## src/rtl/number_display_sequencer_pkg.sv

```systemverilog
// Shared types, segment encodings and FSM states for the decimal display sequencer.
// Segment bit order, MSB to LSB: middle, bottom_left, bottom, bottom_right, top_right, top, top_left.
package number_display_sequencer_pkg;

  typedef logic [15:0] UInt16;
  typedef logic [3:0]  Digit;
  typedef logic [6:0]  Segments7;

  localparam Digit EmptyDigit = 4'hF;

  localparam Segments7 SEG_0     = 7'b0111111;
  localparam Segments7 SEG_1     = 7'b0001100;
  localparam Segments7 SEG_2     = 7'b1110110;
  localparam Segments7 SEG_3     = 7'b1011110;
  localparam Segments7 SEG_4     = 7'b1001101;
  localparam Segments7 SEG_5     = 7'b1011011;
  localparam Segments7 SEG_6     = 7'b1111011;
  localparam Segments7 SEG_7     = 7'b0001110;
  localparam Segments7 SEG_8     = 7'b1111111;
  localparam Segments7 SEG_9     = 7'b1011111;
  localparam Segments7 SEG_BLANK = 7'b0000000;

  typedef enum logic [1:0] {
    IDLE,
    CONVERT,
    COMMIT
  } seq_state_t;

  function automatic Segments7 seg_decode(input Digit d);
    case (d)
      4'd0:    seg_decode = SEG_0;
      4'd1:    seg_decode = SEG_1;
      4'd2:    seg_decode = SEG_2;
      4'd3:    seg_decode = SEG_3;
      4'd4:    seg_decode = SEG_4;
      4'd5:    seg_decode = SEG_5;
      4'd6:    seg_decode = SEG_6;
      4'd7:    seg_decode = SEG_7;
      4'd8:    seg_decode = SEG_8;
      4'd9:    seg_decode = SEG_9;
      default: seg_decode = SEG_BLANK;
    endcase
  endfunction

endpackage

```

## src/rtl/number_display_sequencer_if.sv

```systemverilog
// Request handshake between a value producer and the display sequencer.
interface number_display_sequencer_if;
  import number_display_sequencer_pkg::*;

  logic  in_valid;
  UInt16 in_number;
  logic  in_ready;

  modport master (output in_valid, output in_number, input  in_ready);
  modport slave  (input  in_valid, input  in_number, output in_ready);

endinterface

```

## src/rtl/number_display_sequencer_digit_stage.sv

```systemverilog
// Shared divide-by-10 / segment-decode stage; one display position per evaluation.
module number_display_sequencer_digit_stage
  import number_display_sequencer_pkg::*;
(
  input  UInt16    rem,
  input  logic     force_zero,
  output UInt16    next_rem,
  output Digit     digit,
  output Segments7 pattern
);

  always_comb begin
    next_rem = rem / 16'd10;
    if (rem != '0) begin
      digit = Digit'(rem % 16'd10);
    end else if (force_zero) begin
      digit = 4'd0;
    end else begin
      digit = EmptyDigit;
    end
    pattern = seg_decode(digit);
  end

endmodule

```

## src/rtl/number_display_sequencer.sv

```systemverilog
// Decimal display sequencer: converts one digit per cycle into a shadow buffer,
// then commits the whole bank at once so partial results are never visible.
module number_display_sequencer
  import number_display_sequencer_pkg::*;
#(
  parameter int unsigned DIGITS = 5
) (
  input  logic                    clk,
  input  logic                    rst,
  number_display_sequencer_if.slave req,
  output logic [DIGITS*7-1:0]     segments,
  output logic                    busy,
  output logic                    done,
  output logic                    overflow
);

  localparam int unsigned IDX_W = (DIGITS > 1) ? $clog2(DIGITS) : 1;

  seq_state_t          r_state;
  seq_state_t          w_next_state;
  UInt16               r_rem;
  logic [IDX_W-1:0]    r_idx;
  logic [DIGITS*7-1:0] r_shadow;
  logic [DIGITS*7-1:0] r_segments;
  logic                r_done;
  logic                r_overflow;

  UInt16    w_next_rem;
  Digit     w_digit;
  Segments7 w_pattern;
  Segments7 w_seg;
  logic     w_force_zero;
  logic     w_last;

  // Position 0 with a zero remainder means the accepted value itself was zero.
  assign w_force_zero = (r_idx == '0) && (r_rem == '0);
  assign w_last       = (r_idx == IDX_W'(DIGITS - 1));
  assign w_seg        = (w_digit == EmptyDigit) ? SEG_BLANK : w_pattern;

  number_display_sequencer_digit_stage u_stage (
    .rem        (r_rem),
    .force_zero (w_force_zero),
    .next_rem   (w_next_rem),
    .digit      (w_digit),
    .pattern    (w_pattern)
  );

  always_comb begin
    w_next_state = r_state;
    unique case (r_state)
      IDLE:    if (req.in_valid) w_next_state = CONVERT;
      CONVERT: if (w_last)       w_next_state = COMMIT;
      COMMIT:                    w_next_state = IDLE;
      default:                   w_next_state = IDLE;
    endcase
  end

  always_ff @(posedge clk or posedge rst) begin
    if (rst) begin
      r_state    <= IDLE;
      r_rem      <= '0;
      r_idx      <= '0;
      r_shadow   <= '0;
      r_segments <= '0;
      r_done     <= 1'b0;
      r_overflow <= 1'b0;
    end else begin
      r_state <= w_next_state;
      r_done  <= 1'b0;
      unique case (r_state)
        IDLE: begin
          if (req.in_valid) begin
            r_rem    <= req.in_number;
            r_idx    <= '0;
            r_shadow <= '0;
          end
        end
        CONVERT: begin
          for (int unsigned k = 0; k < DIGITS; k++) begin
            if (r_idx == IDX_W'(k)) r_shadow[7*k +: 7] <= w_seg;
          end
          r_rem <= w_next_rem;
          r_idx <= r_idx + 1'b1;
        end
        COMMIT: begin
          r_segments <= r_shadow;
          r_overflow <= (r_rem != '0);
          r_done     <= 1'b1;
        end
        default: ;
      endcase
    end
  end

  assign req.in_ready = (r_state == IDLE);
  assign busy         = (r_state != IDLE);
  assign done         = r_done;
  assign segments     = r_segments;
  assign overflow     = r_overflow;

endmodule

```

## src/flat_wrapper.sv

```systemverilog
// flat-port wrapper written by rule: the top's interface ports become plain ports
module number_display_sequencer_flat import number_display_sequencer_pkg::*;
#(
  parameter int unsigned DIGITS = 5
)
  (clk, rst, segments, busy, done, overflow, req_in_valid, req_in_number, req_in_ready);
  number_display_sequencer_if req_i ();
  input  logic clk;
  input  logic rst;
  output logic [DIGITS*7-1:0] segments;
  output logic busy;
  output logic done;
  output logic overflow;
  input wire logic [$bits(req_i.in_valid)-1:0] req_in_valid;
  input wire logic [$bits(req_i.in_number)-1:0] req_in_number;
  output wire logic [$bits(req_i.in_ready)-1:0] req_in_ready;
  assign req_i.in_valid = req_in_valid;
  assign req_i.in_number = req_in_number;
  assign req_in_ready = req_i.in_ready;
  number_display_sequencer #(.DIGITS(DIGITS)) u_core (.clk(clk), .rst(rst), .req(req_i), .segments(segments), .busy(busy), .done(done), .overflow(overflow));
endmodule
```

## config.mk

```make
export PLATFORM = ihp-sg13g2
export DESIGN_NAME = number_display_sequencer_flat
export DESIGN_NICKNAME = d
export VERILOG_FILES = /design/src/rtl/number_display_sequencer_pkg.sv /design/src/rtl/number_display_sequencer_if.sv /design/src/rtl/number_display_sequencer_digit_stage.sv /design/src/rtl/number_display_sequencer.sv /design/src/flat_wrapper.sv
export SDC_FILE = /design/constraint.sdc
export NUM_CORES = 1
export LEC_CHECK = 0
export ABC_CLOCK_PERIOD_IN_PS = 4000
export BUFFER_PORTS_ARGS = -buffer_cell sg13g2_buf_2
export CORE_AREA = 24 24 181 184
export CTS_BUF_LIST = sg13g2_buf_8
export DETAILED_ROUTE_END_ITERATION = 10
export DIE_AREA = 0 0 205 208
export PLACE_DENSITY = 0.62
export SLEW_MARGIN = 20
export SYNTH_ARGS = -nofsm -noshare
export SYNTH_HDL_FRONTEND = slang
export SYNTH_SLANG_ARGS = --single-unit
```

## constraint.sdc

```tcl
create_clock -name clk -period 4 [get_ports clk]
set_clock_uncertainty 0.05 [all_clocks]
set_input_delay 0.6 -clock clk [delete_from_list [all_inputs] [get_ports clk]]
set_output_delay 0.6 -clock clk [all_outputs]
set_load 0.02 [all_outputs]
```

==> flow_summary.ini, run 1 <==
[status]
status = finished with violations
failed_checks = fanout limit

[final_layout]
area_growth_pct = 7.49
final_cells = 781
fin_nets = 799
postLayoutCellArea_um2 = 11700
fillers = 1417
drive_gt1_frac = 0.142
diodes = 0

[sta]
setup_viol = 0
worst_pin_slew_ns = 0.388
fin_crit_sh = 0.940
drv_slew = 0
drv_fanout = 1
hold_viol = 0
slew_headroom = 0.845
period_minus_slack_ns = 3.76
finalWorstSetupSlack_ns = 0.240
fmax_mhz = 266

[synth]
yosysWarnings = 1
yosys.area.top_type = dfrbpq_1
yosysMostFrequentCell = dfrbpq_1
synth_fp_nets = 692
synth_comb_area_leader = simple AND/OR/NAND/NOR gates
synth_seq_cells = 93
yosys-top-cells-area = dfrbpq_1, mux2_1, o21ai_1, nand2_1, a21oi_1
avgSynthCellArea_um2 = 16.1
yosysSeqAreaShare = 0.420
synth_mux_area_frac = 0.112
synthTopCellsByCount = dfrbpq_1, o21ai_1, mux2_1
yosys.area_share.simple = 0.201
ys_types = 40
synth_compound_area_frac = 0.166
netlist.area_leader.share = 0.420
syn_area_um2 = 10900
synthXorXnorAreaFrac = 0.0107
synth_cells = 673
yosys_most_used_dff = dfrbpq_1

[placed_design]
gp_congestion = 0.535
hpwl_um = 17000
post_dp_cell_area_um2 = 11100
dp.cells = 738
place_ws_ns = 0.00298
numPortBuffers = 57

[critical_path]
critPathSlowestCell = a22oi_1
reg2reg_setup_slack_ns = 0.24
crit_fanout = 8
start_kind = flip-flop
cpLargestDelayFamily = compound AO/OA/AOI/OAI gates
cp-startpoint = u_core.r_rem[10]$_DFFE_PP0P_
crit_path_end_kind = flip-flop
cp-endpoint = u_core.r_shadow[11]$_DFFE_PP0P_
r2r-end = u_core.r_shadow[11]$_DFFE_PP0P_
worstSetupPathType = flip-flop to flip-flop
crit_required_ns = 4.06
path_cells = buf_2 > xnor2_1 > nand3b_1 > nand4_1 > o21ai_1 > buf_2 > or2_1 > nand4_1 > and3_2 > buf_1 > a21oi_1 > a221oi_1 > a22oi_1 > nand2b_2 > a22oi_1 > a221oi_1 > a21oi_2 > xnor2_1 > a221oi_1 > buf_1 > o21ai_1
cpMostUsedCell = a221oi_1
worst_path_largest_cell_delay_ns = 0.26
rr_startpoint = u_core.r_rem[10]$_DFFE_PP0P_
worst-path-buf-inv = 4
reg2reg_depth = 21
arrival_ns = 3.82
critical_path_depth = 21

[grt]
top_usage_layer = Metal2
first_global_vias = 5287
metal4_usage = 0.00284
antenna_found_initial = 0
use_metal2 = 0.171
metal3_usage = 0.108
grt_start_max_net_pins = 17
gr-total-overflow = 0
grt.total_usage = 0.0686
grt_pass1_wl_um = 34500

[cts]
path_clk_slew_ns = 0.03
cts_buffers = 17
cts-root-buf = buf_8
insertion_delay_ns = 0.23
cts_tree = done
clock_path_buffers = 2
cts_htree_levels = 4
cts_num_sinks = 93

[drt]
firstDrtPassIters = 4
dr.first_iter.drc_count = 481
vias = 5322
vias_per_cell = 6.81
drtAntennaViolNets = 0
drt_wl_total_um = 21900
drcViolationCount = 0
wl_per_cell_um = 28.0

[floorplanning]
rows = 41
die_x_um = 205
core_region_area_um2 = 24300
initial_core_util = 0.446
die_area_um2 = 42600
die_h_um = 208
taps = 0
io_pins = 58

[worst_hold_path]
hold_path.class = flip-flop to flip-flop

[flow_run]
maxCapViolations = 0
-- worst min-delay path by stage --
stage                                    startpoint                         endpoint  cells past startpoint
floorplan            u_core.r_shadow[0]$_DFFE_PP0P_   u_core.r_shadow[0]$_DFFE_PP0P_                      2
global placement        u_core.r_rem[3]$_DFFE_PP0P_      u_core.r_rem[3]$_DFFE_PP0P_                      2
detailed placement  u_core.r_shadow[18]$_DFFE_PP0P_  u_core.r_shadow[18]$_DFFE_PP0P_                      2
CTS                 u_core.r_shadow[18]$_DFFE_PP0P_  u_core.r_shadow[18]$_DFFE_PP0P_                      2
global route        u_core.r_shadow[18]$_DFFE_PP0P_  u_core.r_shadow[18]$_DFFE_PP0P_                      2
finish              u_core.r_shadow[18]$_DFFE_PP0P_  u_core.r_shadow[18]$_DFFE_PP0P_                      2
-- kinds of logic (layout without fill, tap and decap cells) --
| family | count (synthesis) | after routing |
|---|---|---|
| DFF | 93 | 93 |
| muxes | 67 | 67 |
| xor gates and xnor gates | 8 | 8 |
| buffers and inverters | 90 | 198 |
| and+or+nand+nor | 241 | 241 |
| AOI/OAI and AO/OA | 174 | 174 |
-- repair_timing --
item                                    in CTS  in global routing
endpoints found under the setup margin       3                 35
hold buffers                                 0                  0
setup buffers                                3                 20
resized for setup                            0                  5
pin swaps                                    1                  6
-- routing by layer --
metal   wire (um)  share of wire  up-vias
Metal3       9690           0.44      193
Metal1          -              -     2682
Metal4       1050          0.048        0
Metal2      11100           0.51     2447
Metal5          0              0        -
-- state kept, by name, summed over array words and instances, names as in the netlist --
signal / flops
u_core.segments: 35
u_core.r_shadow: 35
u_core.done: 1
u_core.overflow: 1
u_core.r_rem: 16
u_core.r_idx: 3
u_core.r_state: 2
-- metrics by stage --
stage / hold WS (ns) / TNS, ns / util
floorplan: 0.213 / 0 / -
global placement: 0.223 / 0 / 0.454
detailed placement: 0.227 / 0 / 0.454
CTS: 0.236 / 0 / 0.473
global route: 0.249 / -0.0776 / 0.480
finish: 0.233 / 0 / 0.480
-- cells in the final DEF, fill, tap and decap left out, types with 27 or more instances in the layout --
| master | instances |
|---|---|
| dfrbpq_1 | 93 |
| buf_1 | 83 |
| o21ai_1 | 71 |
| mux2_1 | 67 |
| buf_2 | 66 |
| nand2_1 | 52 |
| nor2_1 | 44 |
| a21oi_1 | 38 |
| inv_1 | 31 |
| a22oi_1 | 27 |
-- layout make-up --
| class | count | area (um2) | area share |
|---|---|---|---|
| inverter | 29 | 163 | 0.0140 |
| sequential | 93 | 4560 | 0.390 |
| multi-input combinational | 490 | 5330 | 0.457 |
| clock inverter | 3 | 16.3 | 0.00140 |
| timing repair buffer | 149 | 1200 | 0.103 |
| clock buffer | 17 | 401 | 0.0344 |
-- worst register-to-register path: stages, from the launching register on --
cell      delay [ns]
dfrbpq_1        0.25
buf_2           0.17
xnor2_1         0.13
nand3b_1        0.12
nand4_1         0.16
o21ai_1         0.18
buf_2           0.19
or2_1           0.10
nand4_1         0.17
and3_2          0.18
buf_1           0.14
a21oi_1         0.15
a221oi_1        0.12
a22oi_1         0.26
nand2b_2        0.20
a22oi_1         0.09
a221oi_1        0.24
a21oi_2         0.18
xnor2_1         0.16
a221oi_1        0.17
buf_1           0.14
o21ai_1         0.07
Power of run 1 is not shown: default switching activity piles up to over one toggle a cycle in this logic, so the estimate is an artifact.
==> inputs of run 2 (changes only) <==
PLACE_DENSITY = unset   (was 0.62)
==> run 2 against run 1 <==
  * The run still ends with fanout limit unresolved
  * Critical endpoint unchanged
  * Critical path type unchanged
  * Setup slack gained 0.043 ns
  * Count of clock-buffer cells in the layout unchanged
  * Highest routed layer unchanged
  * Die area did not move
  * Largest cell class unchanged
  * Wire length is 3.8% lower
==> flow_summary.ini, run 2 (same netlist as run 1, synthesis figures left out) <==
[floorplanning]
initial_core_util = 0.446
io_pins = 58
taps = 0
core_region_area_um2 = 24300
die_area_um2 = 42600
die_x_um = 205
rows = 41
die_h_um = 208

[placed_design]
hpwl_um = 16500
gp_congestion = 0.522
numPortBuffers = 57

[sta]
period_minus_slack_ns = 3.72
drv_fanout = 1
fmax_mhz = 269
hold_viol = 0
slew_headroom = 0.803
setup_viol = 0
worst_pin_slew_ns = 0.494
rsz0062_at_grt = no
fin_crit_sh = 0.929
fin_tns_setup_ns = 0
drv_slew = 0

[final_layout]
final_common_cell = dfrbpq_1
diodes = 0
area_growth_pct = 6.72
drive_gt1_frac = 0.140
fin_nets = 787
final_cell_mix = dfrbpq_1, buf_1, o21ai_1

[grt]
first_global_vias = 5360
grt.total_usage = 0.0675
grt_pass1_wl_um = 34300
antenna_found_initial = 0
gr-total-overflow = 0
grt_start_max_net_pins = 17

[drt]
drt_wl_total_um = 21000
wl_per_cell_um = 27.3
vias = 5326
dr.first_iter.drc_count = 419
firstDrtPassIters = 5
vias_per_cell = 6.93
drcViolationCount = 0
drtAntennaViolNets = 0

[critical_path]
reg2reg_setup_slack_ns = 0.28
crit_fanout = 8
rr_startpoint = u_core.r_rem[14]$_DFFE_PP0P_
worstSetupPathType = flip-flop to flip-flop
arrival_ns = 3.77
crit_path_end_kind = flip-flop
reg2reg_depth = 19
r2r-end = u_core.r_shadow[11]$_DFFE_PP0P_
cp-endpoint = u_core.r_shadow[11]$_DFFE_PP0P_
cp-startpoint = u_core.r_rem[14]$_DFFE_PP0P_
start_kind = flip-flop
crit_required_ns = 4.06

[status]
status = finished with violations
failed_checks = fanout limit

[cts]
cts_tree = done
clock_path_buffers = 2
cts_htree_levels = 4
cts_num_sinks = 93
cts-root-buf = buf_8
cts_buffers = 17
insertion_delay_ns = 0.23
path_clk_slew_ns = 0.03
cts_hold_buf = 0

[worst_hold_path]
hold_path.class = flip-flop to flip-flop

[flow_run]
maxCapViolations = 0
[run 2: changes by cell type in the layout (fill, tap and decap cells not counted), sizes merged]
cell,before,now
buf,166,154
[run 2: critical path, stage by stage, from the launching register on]
cell and delay (ns):
dfrbpq_1 0.22, buf_1 0.16, or2_1 0.13, a221oi_1 0.22, o21ai_1 0.18, a221oi_1 0.23, nor4_1 0.09, nor4_2 0.23
nand3_1 0.35, nand4_1 0.13, mux2_1 0.13, and4_1 0.21, and2_1 0.22, mux2_1 0.20, a221oi_1 0.19, a21oi_2 0.14
xnor2_1 0.15, a221oi_1 0.15, buf_2 0.14, o21ai_1 0.07
[run 2: through the flow]
stage | hold WS [ns] | instance area (um2) | setup slack [ns] | std cells | utilization
after floorplan | 0.213 | 10900 | 0.944 | 673 | -
after global placement | 0.222 | 11100 | 0.182 | 741 | 0.455
after detailed placement | 0.226 | 11100 | 0.0433 | 741 | 0.455
after CTS | 0.235 | 11500 | 0.0246 | 761 | 0.472
after global routing | 0.255 | 11600 | 0.00327 | 769 | 0.476
final | 0.236 | 11600 | 0.283 | 769 | 0.476
[run 2: layout make-up]
type,count,area (um2)
fillers,1444,12700
clock buffers,17,401
repair buffers,137,1120
multi-input cells,490,5330
clock inverters,3,16.3
inverters,29,163
flip-flops and latches,93,4560
[run 2: worst min path at each step]
stage | startpoint | end | slack, ns | depth (start not counted)
floorplan | u_core.r_shadow[0]$_DFFE_PP0P_ | u_core.r_shadow[0]$_DFFE_PP0P_ | 0.21 | 2
global placement | u_core.r_rem[3]$_DFFE_PP0P_ | u_core.r_rem[3]$_DFFE_PP0P_ | 0.22 | 2
detailed placement | u_core.r_rem[3]$_DFFE_PP0P_ | u_core.r_rem[3]$_DFFE_PP0P_ | 0.23 | 2
CTS | u_core.r_rem[3]$_DFFE_PP0P_ | u_core.r_rem[3]$_DFFE_PP0P_ | 0.24 | 2
global route | u_core.r_shadow[18]$_DFFE_PP0P_ | u_core.r_shadow[18]$_DFFE_PP0P_ | 0.26 | 2
finish | u_core.r_rem[3]$_DFFE_PP0P_ | u_core.r_rem[3]$_DFFE_PP0P_ | 0.24 | 2
[run 2: what timing repair did]
action,4_1_cts,5_1_grt
endpoints found under the setup margin,0,35
setup buffers,0,8
endpoints found under the hold margin,0,0
gates resized for setup,0,3
[run 2: metal layers]
metal,global-route usage,wire length (um),share of wire
Metal2,0.171,10600,0.51
Metal5,0,0,0
Metal4,0.000105,825,0.039
Metal3,0.106,9570,0.46
Power of run 2 is left out for the same reason.
